--- src/rtl/down_timer_32bits_pkg.sv ---
// Shared definitions for the down-counting timer.
//   state_e : timer FSM states (IDLE = stopped, RUN = counting,
//             EXPIRED = one-shot finished with the count at zero).
package down_timer_32bits_pkg;

  typedef enum logic [1:0] {
    ST_IDLE    = 2'd0,
    ST_RUN     = 2'd1,
    ST_EXPIRED = 2'd2
  } state_e;

endpackage : down_timer_32bits_pkg

--- src/rtl/tick_prescaler.sv ---
// Prescaler for the down timer: counts enabled cycles 0..PRESCALE-1 and
// raises tick (combinational) during the cycle the counter sits at its
// terminal value, so the owner acts on the same edge the counter wraps.
// Ports:
//   clk      in  rising-edge clock
//   p_reset  in  asynchronous active-high reset
//   en       in  advance the counter this cycle
//   clr      in  force the counter back to 0 (dominates en)
//   tick     out high while en is high and the counter is at PRESCALE-1
module tick_prescaler #(
  parameter int unsigned PRESCALE = 1
) (
  input  logic clk,
  input  logic p_reset,
  input  logic en,
  input  logic clr,
  output logic tick
);

  localparam int unsigned CW = (PRESCALE > 1) ? $clog2(PRESCALE) : 1;
  localparam logic [CW-1:0] TERM = CW'(PRESCALE - 1);

  logic [CW-1:0] pre_q, pre_d;
  logic          at_term;

  assign at_term = (pre_q == TERM);
  assign tick    = en && at_term;

  always_comb begin
    pre_d = pre_q;
    if (clr) begin
      pre_d = '0;
    end else if (en) begin
      pre_d = at_term ? '0 : pre_q + CW'(1);
    end
  end

  always_ff @(posedge clk or posedge p_reset) begin
    if (p_reset) begin
      pre_q <= '0;
    end else begin
      pre_q <= pre_d;
    end
  end

endmodule : tick_prescaler

--- src/rtl/down_timer_32bits.sv ---
// Loadable down-counting timer with prescaled tick, one-shot or
// auto-reload operation and a registered one-cycle terminal-count strobe.
// Ports:
//   clk          in   rising-edge clock
//   p_reset      in   asynchronous active-high reset
//   en           in   tick gate; 0 freezes prescaler and count
//   load         in   load load_val into count and reload register
//   load_val     in   value captured on load
//   start        in   start / resume counting
//   stop         in   halt counting, hold count
//   auto_reload  in   1 = periodic, 0 = one-shot (sampled at terminal tick)
//   cnt_out      out  current count
//   tc_pulse     out  terminal-count strobe
//   busy         out  high while counting (RUN)
module down_timer_32bits
  import down_timer_32bits_pkg::*;
#(
  parameter int unsigned WIDTH    = 32,
  parameter int unsigned PRESCALE = 1
) (
  input  logic             clk,
  input  logic             p_reset,
  input  logic             en,
  input  logic             load,
  input  logic [WIDTH-1:0] load_val,
  input  logic             start,
  input  logic             stop,
  input  logic             auto_reload,
  output logic [WIDTH-1:0] cnt_out,
  output logic             tc_pulse,
  output logic             busy
);

  state_e           state_q, state_d;
  logic [WIDTH-1:0] cnt_q, cnt_d;
  logic [WIDTH-1:0] reload_q, reload_d;
  logic             tc_q, tc_d;
  logic             tick;
  logic             running;

  assign running = (state_q == ST_RUN);

  // Prescaler is held at 0 outside RUN and on load/stop, so every start
  // or resume sees a full PRESCALE-cycle wait before the first decrement.
  tick_prescaler #(
    .PRESCALE (PRESCALE)
  ) u_prescaler (
    .clk     (clk),
    .p_reset (p_reset),
    .en      (en && running),
    .clr     (load || stop || !running),
    .tick    (tick)
  );

  // Priority: load > stop > start > tick.
  always_comb begin
    state_d  = state_q;
    cnt_d    = cnt_q;
    reload_d = reload_q;
    tc_d     = 1'b0;
    if (load) begin
      cnt_d    = load_val;
      reload_d = load_val;
      state_d  = ST_IDLE;
    end else begin
      unique case (state_q)
        ST_IDLE: begin
          if (start && (cnt_q != '0)) begin
            state_d = ST_RUN;
          end
        end
        ST_RUN: begin
          if (stop) begin
            state_d = ST_IDLE;
          end else if (tick) begin
            if (cnt_q > WIDTH'(1)) begin
              cnt_d = cnt_q - WIDTH'(1);
            end else if (cnt_q == WIDTH'(1)) begin
              tc_d = 1'b1;
              if (auto_reload) begin
                cnt_d = reload_q;
              end else begin
                cnt_d   = '0;
                state_d = ST_EXPIRED;
              end
            end
          end
        end
        ST_EXPIRED: begin
          if (start && (reload_q != '0)) begin
            cnt_d   = reload_q;
            state_d = ST_RUN;
          end
        end
        default: state_d = ST_IDLE;
      endcase
    end
  end

  always_ff @(posedge clk or posedge p_reset) begin
    if (p_reset) begin
      state_q  <= ST_IDLE;
      cnt_q    <= '0;
      reload_q <= '0;
      tc_q     <= 1'b0;
    end else begin
      state_q  <= state_d;
      cnt_q    <= cnt_d;
      reload_q <= reload_d;
      tc_q     <= tc_d;
    end
  end

  assign cnt_out  = cnt_q;
  assign tc_pulse = tc_q;
  assign busy     = running;

endmodule : down_timer_32bits

--- config.mk ---
export PLATFORM = ihp-sg13g2
export DESIGN_NAME = down_timer_32bits
export DESIGN_NICKNAME = d
export VERILOG_FILES = /design/src/rtl/down_timer_32bits_pkg.sv /design/src/rtl/tick_prescaler.sv /design/src/rtl/down_timer_32bits.sv
export SDC_FILE = /design/constraint.sdc
export NUM_CORES = 1
export LEC_CHECK = 0
export BUFFER_PORTS_ARGS = -buffer_cell sg13g2_buf_2
export CAP_MARGIN = 20
export CORE_MARGIN = 35
export CORE_UTILIZATION = 36
export CTS_CLUSTER_DIAMETER = 40
export DETAILED_ROUTE_END_ITERATION = 8
export SLEW_MARGIN = 20
export SYNTH_ARGS = -nofsm -noshare
export SYNTH_HDL_FRONTEND = slang
export SYNTH_SLANG_ARGS = --single-unit
--- constraint.sdc ---
create_clock -name clk -period 1.8 [get_ports clk]
set_input_delay 0.09 -clock clk [delete_from_list [all_inputs] [get_ports clk]]
set_output_delay 0.09 -clock clk [all_outputs]
set_load 0.1 [all_outputs]
==> results.cfg, run 1 <==
[critical_path]
crit_start = cnt_out[13]
r2r_start = cnt_out[13]
cp-start-kind = register
worstPathRequired_ps = 2020
r2r_slack_ps = 100
crit_path_end_kind = register
crit_path_max_fanout = 6
arrival_ps = 1920
crit_type = register to register

[power]
ir_drop_mv = 4.72
cellPowerDensity_mw_per_mm2 = 491
p_leak_nw = 638
power_mw = 4.39

[cts]
cts_made_buffers = 17
cts_max_level = 4
cts_buffer_depth = 2
clkTransAtPathRegs_ps = 30
cts_tree = built
clock_sinks = 67
clk_latency_ps = 340
cts_root_buffer = buf_4

[final_layout]
nNetsFinal = 615
drive_above_1_share_pct = 18.9
nFillCells = 1059
antenna_cells = 0
area_growth_pct = 30.3

[global_route]
overflow = 0
grt_max_degree = 17
grt_pass1_vias = 3975
grt_pass1_wl_um = 27100
track_usage_pct = 5.60
antenna_found_initial = 0

[sta]
worst_slew_pin_slew_ps = 303
maxSlewViolCount = 0
hold_violations = 0
setup_viol = 0
tns_ps = 0
min_period_ps = 1700
slew_headroom_pct = 87.9
worst_clock_skew_ps = 6.74
period_share_pct = 94.5
max_freq_ghz = 0.588
drv_fanout = 1
setup_ws_ps = 98.3

[detailed_routing]
routedLengthmetal2_um = 8860
vias_per_cell = 6.39
drc = 0
drtAntennaViolNets = 0
firstDrtPassIters = 4
dr.first_iter.drc_count = 230
dr_total_vias = 3753
routedWlPerCell_um = 30.8
wirelength_um = 18100
metal4_length_um = 649
routed-wl-metal3_um = 8570

[place]
post-dp-hpwl_um = 14600
io_buffers = 72
pre_cts_ws_ps = -0.114
gp_congestion = 0.512

[logic_synthesis]
yosys_warnings = 1
synth_cell_types = 30
synth_top_area_share_pct = 47.8
syn-num-nets = 439
synth-seq-cells = 67
syn_area_mm2 = 0.00686
avgSynthCellArea_um2 = 17.2
syn-instance-count = 400
yosys.area.top_type = dfrbpq_1
seq_area_frac_synth_pct = 47.8
synthTopCellsByArea = dfrbpq_1, mux2_1, a221oi_1

[floorplanning]
n_tap_cell = 0
core_mm2 = 0.0182
die_area_mm2 = 0.0433
row_count = 35
die_y_um = 208
io-pin-count = 73
initial_core_util_pct = 37.7
dieWidth_um = 208

[run_status]
status = finished with violations
violations = fanout limit

[min_path]
hold_path_class = primary input to register
hp-start = stop

[run]
maxCapViolCount = 0
[path summary, 6_finish.rpt]
check / cells past startpoint / endpoint
setup / recovery: 9 / cnt_out[5]
hold / removal: 4 / tc_pulse
setup reg to reg: 9 / cnt_out[5]
hold reg to reg: 2 / cnt_out[31]
max in group asynchronous: 4 / reload_q[23]
min in group asynchronous: 3 / cnt_out[23]
[kinds of logic (layout without fill, tap and decap cells)]
family / count (synthesis) / count (layout) / share of synthesized area (%)
AO/OA/AOI/OAI: 108 / 108 / 17.8
XOR/XNOR: 12 / 12 / 2.54
buffers and inverters: 40 / 227 / 4.49
flip-flops: 67 / 67 / 47.8
multiplexers: 31 / 31 / 8.20
AND/OR/NAND/NOR: 142 / 142 / 19.2
[layout make-up]
cell class	instances	area, um^2	share of cell area [%]
multi-input combinational	293	3290	36.8
sequential	67	3280	36.7
clock buffer	17	392	4.38
timing repair buffer	186	1840	20.6
inverter	11	59.9	0.670
clock inverter	13	70.8	0.791
[registers in the layout, indices dropped and copies added, names as in the netlist]
register,cells
cnt_out,32
reload_q,32
state_q,2
tc_pulse,1
[routing by layer]
metal	share of wire (%)	track usage [%]
Metal3	47	9.44
Metal4	3.6	0
Metal2	49	13.4
Metal5	0.077	0
[worst max-delay path: stages (launching register included)]
cell,delay [ps]
dfrbpq_1,210
or4_1,250
or4_1,210
nor4_2,190
a21o_1,180
buf_4,120
buf_2,100
a221oi_1,90
nor3_1,130
a21o_1,100
[Yosys cell counts]
cell type,count
a21o_1,11
a21oi_1,7
a221oi_1,33
a22oi_1,12
and2_1,6
and3_1,1
and4_1,2
buf_1,19
buf_2,8
buf_4,1
buf_8,1
dfrbpq_1,67
inv_1,11
mux2_1,31
nand2_1,25
nand2b_1,7
nand3_1,8
nand3b_1,1
nand4_1,4
nor2_1,20
nor2b_1,25
nor2b_2,1
nor3_1,17
nor4_1,15
nor4_2,2
o21ai_1,45
or2_1,3
or4_1,5
xnor2_1,7
xor2_1,5
[layout by cell type (no fill, tap or decap), types with 8 or more instances in the layout]
master	n
buf_2	85
dfrbpq_1	67
buf_1	64
o21ai_1	45
dlygate4sd3_1	34
a221oi_1	33
mux2_1	31
nand2_1	25
inv_1	24
nor2b_1	24
nor2_1	20
nor3_1	17
buf_8	17
nor4_1	14
a22oi_1	12
a21o_1	11
nand3_1	8
[metrics by stage]
stage               hold WS [ps]  utilization [%]  cells  cell area [um^2]
global placement             285             43.0    516              7840
global route                67.2             49.1    587              8940
floorplan                    189                -    400              6910
finish                      67.6             49.1    587              8940
CTS                         63.9             48.6    580              8860
detailed placement           285             43.0    516              7840
[report_power, final]
part / internal (mW) / switching (mW) / total, mW
combinational: 0.300 / 0.637 / 0.937
sequential: 2.19 / 0.108 / 2.30
clock: 0.692 / 0.462 / 1.15
total: 3.19 / 1.21 / 4.39
[timing repair]
action                                 CTS  global route
setup buffers                            0             7
endpoints found under the hold margin   38             0
hold buffers                            34             0
gates resized for setup                  0             8
setup endpoints to repair                3            19
gates cloned                             0             0
pin swaps                                1             7
Power figures use the tool's default switching activity.
==> run 2: changes to the inputs <==
--- a/config.mk
+++ b/config.mk
@@ -8,9 +8,10 @@
 export BUFFER_PORTS_ARGS = -buffer_cell sg13g2_buf_2
 export CAP_MARGIN = 20
 export CORE_MARGIN = 35
-export CORE_UTILIZATION = 36
+export CORE_UTILIZATION = 55
 export CTS_CLUSTER_DIAMETER = 40
 export DETAILED_ROUTE_END_ITERATION = 8
+export PLACE_DENSITY = 0.8
 export SLEW_MARGIN = 20
 export SYNTH_ARGS = -nofsm -noshare
 export SYNTH_HDL_FRONTEND = slang
==> results.cfg, run 2 (synthesis results as in run 1) <==
[floorplanning]
n_tap_cell = 0
core_mm2 = 0.0118
dieWidth_um = 182
die_area_mm2 = 0.0330
row_count = 28
die_y_um = 182
initial_core_util_pct = 58.2
io-pin-count = 73

[global_route]
antenna_found_initial = 0
overflow = 0
grt_max_degree = 17
track_usage_pct = 7.06
grt_pass1_wl_um = 26800
grt_pass1_vias = 3926

[final_layout]
nNetsFinal = 611
final_common_cell = buf_2
nFillCells = 512
drive_above_1_share_pct = 19.2
area_growth_pct = 30.6
stdcell_area_mm2 = 0.00897
final_cells = 583
antenna_cells = 0
layout_common_cells = buf_2, dfrbpq_1, buf_1
utilization_pct = 76.1

[critical_path]
cp_cell_sequence = or4_1 > or4_1 > nor4_2 > a21o_1 > nor2b_2 > buf_2 > a221oi_1 > o21ai_1
crit_top_cell = or4_1
critPathSlowestCell = nor4_2
r2r_start = cnt_out[12]
cp-start-kind = register
cp-endpoint = cnt_out[12]
r2r_slack_ps = 60
crit_path_max_fanout = 6
arrival_ps = 1940
crit_start = cnt_out[12]
r2r_cells = 8
rr_endpoint = cnt_out[12]
crit_path_end_kind = register
crit_type = register to register
worstPathRequired_ps = 2000
slowest_delay_ps = 250

[detailed_routing]
routedLengthmetal2_um = 9020
drc = 0
vias_per_cell = 6.70
routed-wl-metal3_um = 7660
metal4_length_um = 935
drtAntennaViolNets = 0
dr.first_iter.drc_count = 254
wirelength_um = 17600
dr_total_vias = 3905
firstDrtPassIters = 4
routedWlPerCell_um = 30.2

[power]
ir_drop_mv = 11.9
power_mw = 4.38
p_leak_nw = 246
cellPowerDensity_mw_per_mm2 = 488

[place]
dp.cells = 511
pre_cts_ws_ps = 66.5
post-dp-hpwl_um = 13700
gp_congestion = 0.521
dpl-instance-area_mm2 = 0.00783
io_buffers = 72

[sta]
drv_fanout = 1
setup_ws_ps = 62.5
slew_headroom_pct = 89.6
max_freq_ghz = 0.576
worst_clock_skew_ps = 8.22
setup_viol = 0
hold_violations = 0
hold_ws_ps = 28.4
period_share_pct = 96.5
tns_ps = 0
min_period_ps = 1740
maxSlewViolCount = 0
worst_slew_pin_slew_ps = 260

[cts]
clk_latency_ps = 340
clkTransAtPathRegs_ps = 30
cts_max_level = 4
cts_buffer_depth = 2
clock_sinks = 67
cts_tree = built
cts_made_buffers = 17
cts_root_buffer = buf_4

[run]
maxCapViolCount = 0

[run_status]
violations = fanout limit
status = finished with violations

[min_path]
hold_path_class = primary input to register
run 2: worst min path at each step:
stage                            start           end  slack, ps  depth (start not counted)
after detailed placement  load_val[29]  reload_q[29]        290                          2
after floorplan           load_val[31]  reload_q[31]        190                          2
after CTS                  auto_reload    state_q[1]         20                          3
after global placement     load_val[5]   reload_q[5]        290                          2
after global routing       auto_reload    state_q[1]          3                          3
final                      auto_reload    state_q[1]         30                          3
run 2: final cells by class:
cell class                 instances  area [um^2]  share of cell area (%)
clock inverter                    13         70.8                   0.789
timing repair buffer             182         1840                    20.6
inverter                          11         59.9                   0.668
multi-input combinational        293         3320                    37.0
sequential                        67         3280                    36.6
clock buffer                      17          392                    4.37
run 2: worst max-delay path: cells and delay by family (launching register included):
family	cells	cell delay [ps]
buffers and inverters	1	140
AND/OR/NAND/NOR	4	880
AO/OA/AOI/OAI	3	380
flip-flops	1	210
run 2: report_power, final:
| part | internal, mW | switching (mW) | total [mW] |
|---|---|---|---|
| logic | 0.300 | 0.630 | 0.930 |
| clock network | 0.691 | 0.439 | 1.13 |
| registers | 2.20 | 0.119 | 2.31 |
| total | 3.19 | 1.19 | 4.38 |
run 2: metal layers:
metal	GRT usage, %	part of all wire, %	vias up
Metal4	0.313	5.3	2
Metal5	0	0.11	-
Metal1	-	-	1898
Metal2	17.4	51	1822
Metal3	11.1	43	183
run 2: what timing repair did:
action,4_1_cts,5_1_grt
hold buffers,34,0
endpoints found under the setup margin,0,23
endpoints found under the hold margin,36,0
resized for setup,0,13
setup buffers,0,8
==> run 3: changes to the inputs <==
--- a/config.mk
+++ b/config.mk
@@ -12,6 +12,7 @@
 export CTS_CLUSTER_DIAMETER = 40
 export DETAILED_ROUTE_END_ITERATION = 8
 export PLACE_DENSITY = 0.8
+export SETUP_SLACK_MARGIN = 0.2
 export SLEW_MARGIN = 20
 export SYNTH_ARGS = -nofsm -noshare
 export SYNTH_HDL_FRONTEND = slang
==> results.cfg, run 3 (synthesis results as in run 1) <==
[run_status]
status = finished with violations
violations = fanout limit

[run]
maxCapViolCount = 0

[sta]
slew_headroom_pct = 85.6
min_period_ps = 1710
max_freq_ghz = 0.585
hold_ws_ps = 71.2
maxSlewViolCount = 0
period_share_pct = 95.0
hold_violations = 0
worst_clock_skew_ps = 9.61
setup_viol = 0
worst_slew_pin_slew_ps = 360
drv_fanout = 1
rsz0062_at_grt = yes

[min_path]
hold_path_class = primary input to register
min_path_cells = 5
hold_end = state_q[0]
hp-start = stop

[floorplanning]
n_tap_cell = 0
io-pin-count = 73
die_area_mm2 = 0.0330
initial_core_util_pct = 58.2
row_count = 28
dieWidth_um = 182
core_mm2 = 0.0118
die_y_um = 182

[critical_path]
cp-start-kind = register
rr_endpoint = cnt_out[19]
cp_cell_sequence = or4_1 > or4_1 > nor4_2 > buf_2 > buf_1 > nand2_2 > a221oi_1 > a221oi_1 > o21ai_1
arrival_ps = 1910
crit_family = simple AND/OR/NAND/NOR gates
crit_type = register to register
critPathSlowestCell = or4_1
crit_path_max_fanout = 5
r2r_start = cnt_out[12]
worstPathRequired_ps = 2000
crit_buf_inv = 2
slowest_delay_ps = 230
r2r_slack_ps = 90
crit_path_end_kind = register
r2r_cells = 9

[final_layout]
multi_input_area_mm2 = 0.00339
area_growth_pct = 36.5
ff_latch_area_mm2 = 0.00329
drive_above_1_share_pct = 23.0
nNetsFinal = 637
antenna_cells = 0
nFillCells = 430
layout_common_cells = buf_2, buf_1, dfrbpq_1
stdcell_area_mm2 = 0.00937
final_common_cell = buf_2

[detailed_routing]
dr.first_iter.drc_count = 350
firstDrtPassIters = 4
dr_total_vias = 4117
drc = 0
routedWlPerCell_um = 30.5
drtAntennaViolNets = 0
wirelength_um = 18600
vias_per_cell = 6.76

[global_route]
track_usage_pct = 7.02
grt_max_degree = 17
grt_pass1_wl_um = 27000
grt_pass1_vias = 3868
antenna_found_initial = 0
overflow = 0

[power]
p_sw_mw = 1.21
p_comb_share_pct = 21.9
pwr-share-seq_pct = 52.5
internal_power_mw = 3.20
cellPowerDensity_mw_per_mm2 = 471
clkPwrFrac_pct = 25.5
swShare_pct = 27.4
p_leak_nw = 237
ir_drop_mv = 7.89

[cts]
cts_buffer_depth = 2
cts_root_buffer = buf_4
clock_sinks = 67
clk_latency_ps = 340
cts_max_level = 4
cts_made_buffers = 17
clkTransAtPathRegs_ps = 30
cts_tree = built

[place]
gp_congestion = 0.519
io_buffers = 72
post-dp-hpwl_um = 13400
dpl-instance-area_mm2 = 0.00784
==> run 3: cell types whose count changed in the layout (fill, tap and decap cells not counted), sizes merged <==
cell	delta
buf	+26
==> run 3: final cells by class <==
type                    count  area share [%]
flip-flops and latches     67            35.1
multi-input cells         293            36.2
inverters                  11           0.639
repair buffers            208            23.1
clock inverters            13           0.755
clock buffers              17            4.18
==> run 3: repair_timing <==
| action | CTS | global route |
|---|---|---|
| setup endpoints to repair | 32 | 32 |
| gates resized for setup | 18 | 31 |
| hold buffers | 34 | 0 |
| pin swaps | 19 | 33 |
| gates cloned | 0 | 0 |
| setup buffers | 9 | 23 |
| hold endpoints to repair | 35 | 0 |
==> run 3: metal layers <==
metal | vias up | track usage (%) | wire (um)
Metal5 | - | 0 | 9
Metal4 | 4 | 0.366 | 1240
Metal3 | 238 | 11.1 | 7900
Metal2 | 1923 | 17.3 | 9410
Metal1 | 1952 | - | -
==> run 3: how the worst max path moves through the flow <==
stage,depth (start not counted),from,to
2_1_floorplan,9,cnt_out[19],cnt_out[12]
3_3_place_gp,9,cnt_out[12],cnt_out[13]
3_5_place_dp,9,cnt_out[17],cnt_out[2]
4_1_cts,8,cnt_out[19],cnt_out[27]
5_1_grt,9,cnt_out[12],cnt_out[19]
6_report,9,cnt_out[12],cnt_out[19]
==> run 3: stage by stage <==
stage / util (%) / instances / worst slack, ps / total power, mW / TNS [ps]
2_1_floorplan: - / 400 / -70.0 / 2.96 / -668
3_3_place_gp: 66.5 / 513 / 119 / 3.18 / 0
3_5_place_dp: 66.5 / 513 / 27.3 / 3.20 / 0
4_1_cts: 76.7 / 586 / 133 / 4.37 / 0
5_1_grt: 79.5 / 609 / 25.0 / 4.55 / 0
6_report: 79.5 / 609 / 90.4 / 4.41 / 0
==> run 3: worst min-delay path, cell delays in order <==
cell,delay (ps)
buf_2,50
nor2b_1,50
nor2b_1,80
o21ai_1,40
a22oi_1,50
==> run 3: power by group through the flow <==
stage	sequential (mW)	clock [mW]	combinational [mW]
6_report	2.32	1.13	0.968
2_1_floorplan	2.66	0	0.303
5_1_grt	2.33	1.19	1.02
3_5_place_dp	2.32	0	0.881
3_3_place_gp	2.31	0	0.869
4_1_cts	2.30	1.13	0.935
